## config.mk

```make
export PLATFORM = asap7
export DESIGN_NAME = led_sense_sequencer_flat
export DESIGN_NICKNAME = d
export VERILOG_FILES = /design/src/rtl/led_sense_if.sv /design/src/rtl/led_sense_sequencer.sv /design/src/flat_wrapper.sv
export SDC_FILE = /design/constraint.sdc
export NUM_CORES = 1
export LEC_CHECK = 0
export ABC_AREA = 1
export ABC_CLOCK_PERIOD_IN_PS = 174
export BUFFER_PORTS_ARGS = -buffer_cell BUFx2_ASAP7_75t_R
export CORE_MARGIN = 2
export CORE_UTILIZATION = 58
export CORNER = BC
export DETAILED_ROUTE_END_ITERATION = 8
export MAX_ROUTING_LAYER = M5
export PLACE_DENSITY = 0.9
export SLEW_MARGIN = 20
export SYNTH_ARGS = -nofsm -noshare
export SYNTH_HDL_FRONTEND = slang
export SYNTH_SLANG_ARGS = --single-unit
```

## constraint.sdc

```tcl
# times in ps, capacitances in fF
create_clock -name clk -period 174 [get_ports clk]
set_input_delay 8.7 -clock clk [delete_from_list [all_inputs] [get_ports clk]]
set_output_delay 8.7 -clock clk [all_outputs]
set_load 0.5 [all_outputs]
```

## src/rtl/led_sense_if.sv

```systemverilog
// Bundles the control, analog-facing and result-handshake signals of the LED sense sequencer.
//   master : sequencer side (drives led_en, latch_clr, busy, result, overflow, result_valid)
//   slave  : controller/consumer side (drives start, abort, cmp_in, result_ready)
interface led_sense_if #(
    parameter int unsigned CNT_W = 5
);
    logic             start;
    logic             abort;
    logic             cmp_in;
    logic             led_en;
    logic             latch_clr;
    logic             busy;
    logic [CNT_W-1:0] result;
    logic             overflow;
    logic             result_valid;
    logic             result_ready;

    modport master (
        input  start, abort, cmp_in, result_ready,
        output led_en, latch_clr, busy, result, overflow, result_valid
    );

    modport slave (
        output start, abort, cmp_in, result_ready,
        input  led_en, latch_clr, busy, result, overflow, result_valid
    );
endinterface

```

## src/rtl/led_sense_sequencer.sv

```systemverilog
// LED drive / sense sequencer. One measurement: drive led_en for PULSE_CYCLES (clearing the
// sense latch in the first cycle), wait SETTLE_CYCLES, then count synchronized comparator highs
// over WINDOW_CYCLES. The saturating count and a sticky overflow flag are offered on a
// valid/ready handshake.
// Ports:
//   clk  : clock
//   rst  : synchronous active-high reset
//   bus  : led_sense_if.master (start, abort, cmp_in, result_ready in;
//          led_en, latch_clr, busy, result, overflow, result_valid out, all registered)
module led_sense_sequencer #(
    parameter int unsigned PULSE_CYCLES  = 4,
    parameter int unsigned SETTLE_CYCLES = 3,
    parameter int unsigned WINDOW_CYCLES = 16,
    parameter int unsigned CNT_W         = 5
) (
    input  logic           clk,
    input  logic           rst,
    led_sense_if.master    bus
);
    localparam int unsigned MaxPs     = (PULSE_CYCLES > SETTLE_CYCLES) ? PULSE_CYCLES
                                                                       : SETTLE_CYCLES;
    localparam int unsigned MaxCycles = (MaxPs > WINDOW_CYCLES) ? MaxPs : WINDOW_CYCLES;
    localparam int unsigned TimerW    = $clog2(MaxCycles) + 1;

    typedef enum logic [1:0] {StIdle, StPulse, StSettle, StSample} state_e;

    state_e             state_q, state_d;
    logic [TimerW-1:0]  timer_q, timer_d;
    logic [CNT_W-1:0]   acc_q, acc_d;
    logic               ovf_q, ovf_d;
    logic [CNT_W-1:0]   result_q, result_d;
    logic               overflow_q, overflow_d;
    logic               valid_q, valid_d;
    logic               led_en_q, led_en_d;
    logic               latch_clr_q, latch_clr_d;
    logic               busy_q, busy_d;
    logic               cmp_meta_q, cmp_s_q;
    logic               accept, done, entering;

    // A new measurement may only start once any pending result is (or is being) consumed.
    assign accept   = bus.start && !bus.abort && (!valid_q || bus.result_ready);
    assign done     = (state_q == StSample) && (timer_q == '0) && !bus.abort;
    assign entering = (state_q == StIdle) && (state_d == StPulse);

    // State register plus all registered outputs and datapath.
    always_ff @(posedge clk) begin
        if (rst) begin
            state_q     <= StIdle;
            timer_q     <= '0;
            acc_q       <= '0;
            ovf_q       <= 1'b0;
            result_q    <= '0;
            overflow_q  <= 1'b0;
            valid_q     <= 1'b0;
            led_en_q    <= 1'b0;
            latch_clr_q <= 1'b0;
            busy_q      <= 1'b0;
            cmp_meta_q  <= 1'b0;
            cmp_s_q     <= 1'b0;
        end else begin
            state_q     <= state_d;
            timer_q     <= timer_d;
            acc_q       <= acc_d;
            ovf_q       <= ovf_d;
            result_q    <= result_d;
            overflow_q  <= overflow_d;
            valid_q     <= valid_d;
            led_en_q    <= led_en_d;
            latch_clr_q <= latch_clr_d;
            busy_q      <= busy_d;
            cmp_meta_q  <= bus.cmp_in;
            cmp_s_q     <= cmp_meta_q;
        end
    end

    // Next state; the timer is loaded with (phase length - 1) and counts down to zero.
    always_comb begin
        state_d = state_q;
        timer_d = timer_q;
        unique case (state_q)
            StIdle: begin
                if (accept) begin
                    state_d = StPulse;
                    timer_d = TimerW'(PULSE_CYCLES - 1);
                end
            end
            StPulse: begin
                if (bus.abort) begin
                    state_d = StIdle;
                end else if (timer_q == '0) begin
                    state_d = StSettle;
                    timer_d = TimerW'(SETTLE_CYCLES - 1);
                end else begin
                    timer_d = timer_q - TimerW'(1);
                end
            end
            StSettle: begin
                if (bus.abort) begin
                    state_d = StIdle;
                end else if (timer_q == '0) begin
                    state_d = StSample;
                    timer_d = TimerW'(WINDOW_CYCLES - 1);
                end else begin
                    timer_d = timer_q - TimerW'(1);
                end
            end
            StSample: begin
                if (bus.abort || (timer_q == '0)) begin
                    state_d = StIdle;
                end else begin
                    timer_d = timer_q - TimerW'(1);
                end
            end
            default: state_d = StIdle;
        endcase
    end

    // Next values of the registered outputs and the accumulator.
    always_comb begin
        led_en_d    = (state_d == StPulse);
        latch_clr_d = entering;
        busy_d      = (state_d != StIdle);

        acc_d = acc_q;
        ovf_d = ovf_q;
        if (entering) begin
            acc_d = '0;
            ovf_d = 1'b0;
        end else if ((state_q == StSample) && cmp_s_q) begin
            if (acc_q == {CNT_W{1'b1}}) begin
                ovf_d = 1'b1;
            end else begin
                acc_d = acc_q + CNT_W'(1);
            end
        end

        result_d   = result_q;
        overflow_d = overflow_q;
        valid_d    = valid_q;
        if (valid_q && bus.result_ready) begin
            valid_d = 1'b0;
        end
        // Load includes the final window sample, so take the updated accumulator.
        if (done) begin
            result_d   = acc_d;
            overflow_d = ovf_d;
            valid_d    = 1'b1;
        end
    end

    assign bus.led_en       = led_en_q;
    assign bus.latch_clr    = latch_clr_q;
    assign bus.busy         = busy_q;
    assign bus.result       = result_q;
    assign bus.overflow     = overflow_q;
    assign bus.result_valid = valid_q;
endmodule

```

## src/flat_wrapper.sv

```systemverilog
// flat-port wrapper written by rule: the top's interface ports become plain ports
module led_sense_sequencer_flat 
#(
    parameter int unsigned PULSE_CYCLES  = 4,
    parameter int unsigned SETTLE_CYCLES = 3,
    parameter int unsigned WINDOW_CYCLES = 16,
    parameter int unsigned CNT_W         = 5
)
  (clk, rst, bus_start, bus_abort, bus_cmp_in, bus_result_ready, bus_led_en, bus_latch_clr, bus_busy, bus_result, bus_overflow, bus_result_valid);
  led_sense_if #(.CNT_W(CNT_W)) bus_i ();
  input  logic clk;
  input  logic rst;
  input wire logic [$bits(bus_i.start)-1:0] bus_start;
  input wire logic [$bits(bus_i.abort)-1:0] bus_abort;
  input wire logic [$bits(bus_i.cmp_in)-1:0] bus_cmp_in;
  input wire logic [$bits(bus_i.result_ready)-1:0] bus_result_ready;
  output wire logic [$bits(bus_i.led_en)-1:0] bus_led_en;
  output wire logic [$bits(bus_i.latch_clr)-1:0] bus_latch_clr;
  output wire logic [$bits(bus_i.busy)-1:0] bus_busy;
  output wire logic [$bits(bus_i.result)-1:0] bus_result;
  output wire logic [$bits(bus_i.overflow)-1:0] bus_overflow;
  output wire logic [$bits(bus_i.result_valid)-1:0] bus_result_valid;
  assign bus_i.start = bus_start;
  assign bus_i.abort = bus_abort;
  assign bus_i.cmp_in = bus_cmp_in;
  assign bus_i.result_ready = bus_result_ready;
  assign bus_led_en = bus_i.led_en;
  assign bus_latch_clr = bus_i.latch_clr;
  assign bus_busy = bus_i.busy;
  assign bus_result = bus_i.result;
  assign bus_overflow = bus_i.overflow;
  assign bus_result_valid = bus_i.result_valid;
  led_sense_sequencer #(.PULSE_CYCLES(PULSE_CYCLES), .SETTLE_CYCLES(SETTLE_CYCLES), .WINDOW_CYCLES(WINDOW_CYCLES), .CNT_W(CNT_W)) u_core (.clk(clk), .rst(rst), .bus(bus_i));
endmodule
```

==> results.py, run 1 <==
metrics = {
    "sta": {
        "finalHoldViolations": 0,
        "final-setup-viol-count": 0,
        "timing_worst_slew_pin_value_ps": 69.2,
        "unrepaired_setup_endpoints_after_global_routing": "false",
        "tns_ps": 0,
        "period_share_pct": 97.0,
        "clock_skew_ps": 3.26,
        "slew_headroom_pct": 78.4,
        "drv_slew": 0,
        "final.min_clock_period_ps": 169,
        "fmax_mhz": 5920,
    },
    "yosys": {
        "synth_cell_type_count": 24,
        "syn-num-nets": 167,
        "ys_seq_area_share_pct": 35.5,
        "cells_taking_the_most_area_after_synthesis": "DFFHQNx1_ASAP7_75t_R, NOR2x1_ASAP7_75t_R, AOI21x1_ASAP7_75t_R",
        "post-synth-top-area-fraction_pct": 35.5,
        "yosysWarningCount": 1,
        "synth-seq-cells": 25,
        "syn_area_um2": 20.5,
        "syn_area_per_cell_um2": 0.128,
        "synth_area_leader_cell": "DFFHQNx1_ASAP7_75t_R",
        "syn_inst": 161,
    },
    "global_routing": {
        "grt_first_pass_wirelength_um": 568,
        "first_global_vias": 1309,
        "grt.total_usage_pct": 5.64,
        "maximum_number_of_pins_on_one_net_before_global_route_repair": 14,
        "globalRouteOverflowTotal": 0,
    },
    "power": {
        "power.density_cell_area_mw_per_mm2": 16700,
        "p_leak_nw": 14.1,
        "max-vdd-ir-drop_mv": 12.0,
        "design_power_total_w": 0.000395,
    },
    "worst_setup_path": {
        "path_max_fanout": 6,
        "cp_num_buf_inv": 1,
        "data_required_time_at_the_worst_endpoint_ps": 203,
        "crit_top_cell": "AOI21x1_ASAP7_75t_R",
        "arrival_ps": 198,
        "setup.worst_path.start_class": "register",
        "crit_path_cell_trace": "AND2x4, AOI21x1, INVx2, AOI21x1, NAND2x1, OAI21x1",
        "slowest_cell_on_the_critical_path": "DFFHQNx1_ASAP7_75t_R",
        "critical_path.top_delay_family": "flip-flops",
        "critPathKind": "reg -> reg",
        "cp_slowest_stage_delay_ps": 60,
        "endpoint_kind": "register",
    },
    "clock_network": {
        "tritoncts.num_buffers": 3,
        "h-tree-depth": 1,
        "clock_tree_from_tritoncts": "done",
        "cts_setup_buffers": 0,
        "clk_root_buffer_cell": "BUFx2_ASAP7_75t_R",
        "cts_buffer_depth": 2,
        "cts_num_sinks": 25,
        "clk-insertion-delay-late_ps": 38,
        "clk_transition_reported_paths_ps": 31,
    },
    "floorplanning": {
        "design.portCount": 16,
        "chipWidth_um": 9.95,
        "floorplan.initialDensity_pct": 61.6,
        "fp.coreArea_um2": 33.4,
        "design.die.area_um2": 99.0,
        "cell_row_count": 21,
        "die_height_um": 9.95,
    },
    "detailed_routing": {
        "m4WireLength_um": 32,
        "post_drt_via_cell_ratio": 5.60,
        "via_count": 1299,
        "drt_iter0_drc": 12,
        "detail_route.wl_per_cell_um": 1.40,
        "drtPass1Iterations": 2,
        "wirelength_m2_um": 132,
        "dr_wl_m3_um": 152,
        "drc_errors": 0,
        "antenna_left": 0,
        "drt_wl_total_um": 325,
    },
    "finish": {
        "stdcell_area_um2": 23.7,
        "insertedDiodeCount": 0,
        "final_net_count": 197,
        "final_layout_fill_cell_count": 164,
        "area_delta_synth_final_pct": 15.3,
        "final-instance-count-excl-fill": 232,
        "layout.cells.most_common": "INVx1_ASAP7_75t_R",
        "post-route-util_pct": 71.0,
        "final_cell_mix": "INVx1_ASAP7_75t_R, NOR2x1_ASAP7_75t_R, DFFHQNx1_ASAP7_75t_R, BUFx2_ASAP7_75t_R, AOI21x1_ASAP7_75t_R",
        "drive_above_1_share_pct": 27.4,
    },
    "flow_run": {
        "max_cap_viol_count": 0,
    },
    "placed_design": {
        "dpl.cell_count": 223,
        "routabilityCongestion": 0.568,
        "detailed_place_hpwl_um": 267,
        "place.port_buffers": 15,
        "postPlaceCellArea_um2": 23.0,
    },
    "run_status": {
        "outcome": "completed",
    },
    "min_path": {
        "hold_class": "in -> reg",
    },
}
## path summary, 6_finish.rpt
| kind | start | to | slack, ps | cells past startpoint |
|---|---|---|---|---|
| hold reg to reg | u_core.cmp_meta_q | u_core.cmp_s_q | 36 | 1 |
| setup reg to reg | u_core.state_q[1] | u_core.timer_q[1] | 5 | 6 |
| hold / removal | bus_cmp_in | u_core.cmp_meta_q | 4 | 4 |
| setup / recovery | u_core.state_q[1] | u_core.timer_q[1] | 5 | 6 |
## worst min-delay path, stage by stage
cell,delay [ps]
BUFx2_ASAP7_75t_R,10
BUFx2_ASAP7_75t_R,12
BUFx2_ASAP7_75t_R,12
AND2x2_ASAP7_75t_R,13
## metal layers
layer | GRT usage [%] | share of wire (%) | vias up
M4 | 1.89 | 9.8 | 7
M3 | 8.44 | 47 | 41
M7 | - | 0 | -
M1 | - | - | 552
M2 | 9.23 | 41 | 699
M5 | 1.54 | 2.2 | 0
M6 | - | 0 | 0
## sequential cells by signal, indices dropped and copies added (netlist names)
register and cells:
u_core.timer_q 5, u_core.acc_q 5, u_core.bus.result 5, u_core.bus.latch_clr 1, u_core.bus.overflow 1, u_core.cmp_meta_q 1
u_core.bus.result_valid 1, u_core.bus.led_en 1, u_core.bus.busy 1, u_core.ovf_q 1, u_core.state_q 2, u_core.cmp_s_q 1
## power breakdown
group	leakage (nW)	total (W)	internal, W	switching, W
combinational	9.85	0.0000718	0.0000292	0.0000425
sequential	4.10	0.000226	0.000221	0.00000483
clock	0.174	0.0000972	0.0000309	0.0000663
## layout make-up
| cell class | instances | area, um2 | share of cell area [%] |
|---|---|---|---|
| clock buffer | 4 | 0.292 | 1.23 |
| timing repair buffer | 30 | 2.33 | 9.85 |
| tap | 42 | 1.22 | 5.17 |
| inverter | 29 | 1.28 | 5.42 |
| multi-input combinational | 102 | 11.3 | 47.6 |
| sequential | 25 | 7.29 | 30.8 |
## cells in the mapped netlist, drive strengths merged
cell and n:
NOR2 26, OR3 2, BUF 5, AOI211 1, AND3 5, AOI21 16, NOR3 4, NAND3 5
AO21 8, XOR2 2, OR2 2, OAI21 8, DFFHQN 25, AND2 6, INV 29, NAND2 17
## repair_timing
| action | in CTS | in global routing |
|---|---|---|
| hold buffers | 5 | 0 |
| hold endpoints to repair | 5 | 0 |
| gates resized for setup | 0 | 0 |
| setup endpoints to repair | 0 | 0 |
## metrics by stage
stage	hold slack (ps)	setup slack, ps
final	3.87	5.20
after global routing	1.51	0.992
after floorplan	10.9	17.5
after detailed placement	22.7	7.67
after global placement	22.6	11.2
after CTS	2.94	6.84
## cells by family (layout without fill, tap and decap cells)
family	after synthesis	in the layout	synth area share, %
simple gates	67	67	35.4
compound gates	33	33	17.9
buf+inv	34	63	9.65
xor+xnor	2	2	1.56
flops	25	25	35.5
Power figures use the tool's default switching activity.
==> run 2, diff against run 1 <==
Settings changed: PLACE_DENSITY 0.9 to 0.78.
==> results.py, run 2 (synthesis results as in run 1) <==
metrics = {
    "sta": {
        "final.min_clock_period_ps": 168,
        "slew_headroom_pct": 78.9,
        "fmax_mhz": 5940,
        "tns_ps": 0,
        "final-setup-viol-count": 0,
        "period_share_pct": 96.8,
        "timing_worst_slew_pin_value_ps": 67.6,
        "finalHoldViolations": 0,
        "clock_skew_ps": 3.48,
        "drv_slew": 0,
        "unrepaired_setup_endpoints_after_global_routing": "false",
    },
    "detailed_routing": {
        "drt_wl_total_um": 319,
        "drtPass1Iterations": 2,
        "wirelength_m2_um": 140,
        "antenna_left": 0,
        "drc_errors": 0,
        "dr_wl_m3_um": 144,
        "drt_iter0_drc": 23,
        "detail_route.wl_per_cell_um": 1.38,
        "post_drt_via_cell_ratio": 5.56,
        "via_count": 1284,
        "m4WireLength_um": 29,
    },
    "worst_setup_path": {
        "path_max_fanout": 6,
        "worstRegToRegCells": 6,
        "crit_top_cell": "AOI21x1_ASAP7_75t_R",
        "slowest_cell_on_the_critical_path": "DFFHQNx1_ASAP7_75t_R",
        "endpoint_kind": "register",
        "critPathKind": "reg -> reg",
        "critical_path.top_delay_family": "flip-flops",
        "setup.worst_path.start_class": "register",
        "crit_path_cell_trace": "AND2x4, AOI21x1, INVx2, AOI21x1, NAND2x1, OAI21x1",
        "cp_num_buf_inv": 1,
        "cp_slowest_stage_delay_ps": 60,
        "timing.critical_path.depth": 6,
        "arrival_ps": 198,
        "data_required_time_at_the_worst_endpoint_ps": 204,
    },
    "finish": {
        "insertedDiodeCount": 0,
        "drive_above_1_share_pct": 27.0,
        "post-route-util_pct": 70.7,
        "final_layout_fill_cell_count": 192,
        "layout.cells.most_common": "INVx1_ASAP7_75t_R",
        "multi_input_area_um2": 11.3,
        "regArea_um2": 7.29,
        "final_net_count": 196,
        "final_cell_mix": "INVx1_ASAP7_75t_R, NOR2x1_ASAP7_75t_R, DFFHQNx1_ASAP7_75t_R, BUFx2_ASAP7_75t_R, AOI21x1_ASAP7_75t_R",
        "area_delta_synth_final_pct": 14.9,
        "final-instance-count-excl-fill": 231,
    },
    "flow_run": {
        "max_cap_viol_count": 0,
    },
    "placed_design": {
        "detailed_place_hpwl_um": 268,
        "dpl.cell_count": 222,
        "place.port_buffers": 15,
        "routabilityCongestion": 0.538,
    },
    "clock_network": {
        "clock_tree_from_tritoncts": "done",
        "clk-insertion-delay-late_ps": 37,
        "cts_resized": 0,
        "cts_setup_buffers": 0,
        "cts-hold-fix-buffers": 5,
        "cts_num_sinks": 25,
        "clk_transition_reported_paths_ps": 31,
        "h-tree-depth": 1,
        "tritoncts.num_buffers": 3,
        "cts_buffer_depth": 2,
        "clk_root_buffer_cell": "BUFx2_ASAP7_75t_R",
    },
    "global_routing": {
        "grt_first_pass_wirelength_um": 546,
        "use_m4_pct": 2.05,
        "grt.total_usage_pct": 5.42,
        "grt.m3_usage_pct": 7.89,
        "first_global_vias": 1236,
        "maximum_number_of_pins_on_one_net_before_global_route_repair": 14,
        "grt_most_used_layer": "M2",
        "globalRouteOverflowTotal": 0,
        "gr-usage-m2_pct": 9.31,
    },
    "power": {
        "design_power_total_w": 0.000393,
        "power.density_cell_area_mw_per_mm2": 16700,
        "max-vdd-ir-drop_mv": 11.8,
        "p_leak_nw": 14.0,
    },
    "run_status": {
        "outcome": "completed",
    },
    "floorplanning": {
        "chipWidth_um": 9.95,
        "floorplan.initialDensity_pct": 61.6,
        "fp.coreArea_um2": 33.4,
        "design.portCount": 16,
        "cell_row_count": 21,
        "die_height_um": 9.95,
        "design.die.area_um2": 99.0,
    },
    "min_path": {
        "hold_path_depth": 4,
        "hold_class": "in -> reg",
    },
}
[run 2: cell types whose count changed in the layout (fill, tap and decap cells not counted), sizes merged]
cell / previous run / this run
BUF: 34 / 33
[run 2: worst paths after layout]
path                          start           endpoint  slack (ps)
setup / recovery  u_core.state_q[0]  u_core.timer_q[1]           6
hold / removal           bus_cmp_in  u_core.cmp_meta_q           4
setup reg to reg  u_core.state_q[0]  u_core.timer_q[1]           6
hold reg to reg   u_core.cmp_meta_q     u_core.cmp_s_q          35
[run 2: area by class of cell]
type	count	area share, %
inverters	29	5.44
flip-flops and latches	25	30.9
multi-input cells	102	47.7
clock buffers	4	1.24
well taps	42	5.19
repair buffers	29	9.51
[run 2: worst min-delay path, stage by stage]
cell and delay, ps:
BUFx2_ASAP7_75t_R 10, BUFx2_ASAP7_75t_R 12, BUFx2_ASAP7_75t_R 12, AND2x2_ASAP7_75t_R 12
[run 2: per-stage QoR]
stage          area, um2  setup slack (ps)  hold WS, ps
2_1_floorplan       20.5              17.5         10.9
6_report            23.6              5.60         4.27
3_5_place_dp        22.9              6.04         22.8
5_1_grt             23.6            0.0735         3.10
4_1_cts             23.6              6.20         3.93
3_3_place_gp        22.9              8.50         22.6
[run 2: report_power, final]
part	leakage, nW	internal (W)	switching, W
combinational	9.73	0.0000287	0.0000420
sequential	4.10	0.000221	0.00000508
clock	0.174	0.0000310	0.0000655
total	14.0	0.000281	0.000113
[run 2: per-layer routing]
layer | vias up | share of wire, %
M1 | 550 | -
M4 | 6 | 9.1
M7 | - | 0
M3 | 42 | 45
M5 | 0 | 1.6
M2 | 686 | 44
M6 | 0 | 0
==> run 3, diff against run 2 <==
Settings changed: ABC_CLOCK_PERIOD_IN_PS 174 to not set.
Clock period 174 ps to 191 ps, I/O delays scaled along.
==> results.py, run 3 (synthesis results as in run 1) <==
metrics = {
    "global_routing": {
        "maximum_number_of_pins_on_one_net_before_global_route_repair": 15,
        "gr-usage-m2_pct": 9.67,
        "globalRouteOverflowTotal": 0,
        "grt_first_pass_wirelength_um": 524,
        "use_m4_pct": 1.93,
        "grt.total_usage_pct": 5.09,
        "grt.m3_usage_pct": 7.02,
        "first_global_vias": 1200,
        "grt_most_used_layer": "M2",
    },
    "finish": {
        "stdcell_area_um2": 23.0,
        "drive_above_1_share_pct": 24.2,
        "area_delta_synth_final_pct": 12.0,
        "layout.cells.most_common": "INVx1_ASAP7_75t_R",
        "final_net_count": 189,
        "insertedDiodeCount": 0,
        "final_cell_mix": "INVx1_ASAP7_75t_R, NOR2x1_ASAP7_75t_R, DFFHQNx1_ASAP7_75t_R, BUFx2_ASAP7_75t_R, AOI21x1_ASAP7_75t_R",
        "post-route-util_pct": 68.9,
    },
    "sta": {
        "unrepaired_setup_endpoints_after_global_routing": "false",
        "drv_slew": 0,
        "period_share_pct": 90.5,
        "tns_ps": 0,
        "timing_worst_slew_pin_value_ps": 70.7,
        "clock_skew_ps": 3.31,
        "final.min_clock_period_ps": 173,
        "finalHoldViolations": 0,
        "finalHoldWorstSlack_ps": 5.85,
        "final-setup-viol-count": 0,
        "fmax_mhz": 5790,
        "slew_headroom_pct": 77.9,
    },
    "detailed_routing": {
        "via_count": 1237,
        "drc_errors": 0,
        "drt_wl_total_um": 303,
        "post_drt_via_cell_ratio": 5.52,
        "antenna_left": 0,
        "detail_route.wl_per_cell_um": 1.35,
        "drtPass1Iterations": 4,
        "drt_iter0_drc": 26,
    },
    "min_path": {
        "hold_path_depth": 4,
        "holdPathEnd": "u_core.cmp_meta_q",
        "hold_path_startpoint": "bus_cmp_in",
        "hold_class": "in -> reg",
    },
    "worst_setup_path": {
        "arrival_ps": 200,
        "setup.worst_path.start_class": "register",
        "slowest_cell_on_the_critical_path": "DFFHQNx1_ASAP7_75t_R",
        "cp_slowest_stage_delay_ps": 61,
        "regToRegEndpoint": "u_core.bus.result[1]",
        "critPathKind": "reg -> reg",
        "crit-reg2reg-launch": "u_core.state_q[0]",
        "endpoint_kind": "register",
        "reg2reg_setup_slack_ps": 18,
        "data_required_time_at_the_worst_endpoint_ps": 219,
        "worstRegToRegCells": 7,
        "crit_path_cell_trace": "BUFx3, NOR3x2, NAND2x1, NOR2x1, NAND2x1, AOI21x1, NOR2x1",
        "path_max_fanout": 6,
    },
    "floorplanning": {
        "die_height_um": 9.95,
        "cell_row_count": 21,
        "chipWidth_um": 9.95,
        "fp.coreArea_um2": 33.4,
        "design.portCount": 16,
        "design.die.area_um2": 99.0,
        "floorplan.initialDensity_pct": 61.6,
    },
    "clock_network": {
        "clock_tree_from_tritoncts": "done",
        "tritoncts.num_buffers": 3,
        "h-tree-depth": 1,
        "cts_resized": 0,
        "cts_num_sinks": 25,
        "cts_buffer_depth": 2,
        "clk_root_buffer_cell": "BUFx2_ASAP7_75t_R",
        "clk-insertion-delay-late_ps": 37,
        "clk_transition_reported_paths_ps": 30,
    },
    "placed_design": {
        "place.port_buffers": 15,
        "routabilityCongestion": 0.542,
        "postPlaceCellArea_um2": 22.4,
        "detailed_place_hpwl_um": 244,
    },
    "power": {
        "design_power_total_w": 0.000353,
        "max-vdd-ir-drop_mv": 9.39,
        "p_leak_nw": 13.2,
        "power.density_cell_area_mw_per_mm2": 15400,
    },
    "run_status": {
        "outcome": "completed",
    },
    "flow_run": {
        "max_cap_viol_count": 0,
    },
}
[run 3: cell count changes in the layout (fill, tap and decap cells not counted)]
cell,change
BUFx3_ASAP7_75t_R,-6
BUFx2_ASAP7_75t_R,-1
[run 3: power by group]
part,internal (W),switching (W)
logic,0.0000240,0.0000370
clock network,0.0000282,0.0000575
registers,0.000201,0.00000522
total,0.000254,0.0000997
[run 3: worst max-delay path, delay by kind of cell (launching register included)]
| kind | cells | cell delay (ps) |
|---|---|---|
| buffers and inverters | 1 | 22 |
| and+or+nand+nor | 5 | 69 |
| AOI/OAI and AO/OA | 1 | 10 |
| DFF | 1 | 61 |
[run 3: layout make-up]
type	instances	area, um2
timing repair buffer	22	1.65
fill	184	10.4
multi-input combinational	102	11.3
clock buffer	4	0.292
inverter	29	1.28
sequential	25	7.29
tap	42	1.22
[run 3: stage by stage]
stage	std cells	setup slack [ps]
2_1_floorplan	161	34.5
3_3_place_gp	216	20.9
3_5_place_dp	216	18.1
4_1_cts	224	17.1
5_1_grt	224	11.2
6_report	224	18.2
[run 3: how the worst max path moves through the flow]
| stage | start | end | slack (ps) | depth (start not counted) |
|---|---|---|---|---|
| after global placement | u_core.state_q[0] | u_core.bus.result[1] | 21 | 7 |
| after detailed placement | u_core.state_q[0] | u_core.bus.result[1] | 18 | 7 |
| final | u_core.state_q[0] | u_core.bus.result[1] | 18 | 7 |
| after floorplan | u_core.state_q[1] | u_core.timer_q[1] | 35 | 7 |
| after CTS | u_core.state_q[0] | u_core.bus.result[1] | 17 | 7 |
| after global routing | u_core.state_q[0] | u_core.bus.result[1] | 11 | 7 |
[run 3: layer usage]
metal	vias up	part of all wire (%)	wire length, um
M6	0	0	0
M3	42	45	136
M2	656	44	133
M4	3	9.9	30
M5	0	0.66	2
M7	-	0	0
M1	536	-	-
[run 3: what timing repair did]
item,CTS,global route
hold endpoints to repair,7,0
hold buffers,4,0
setup buffers,0,0
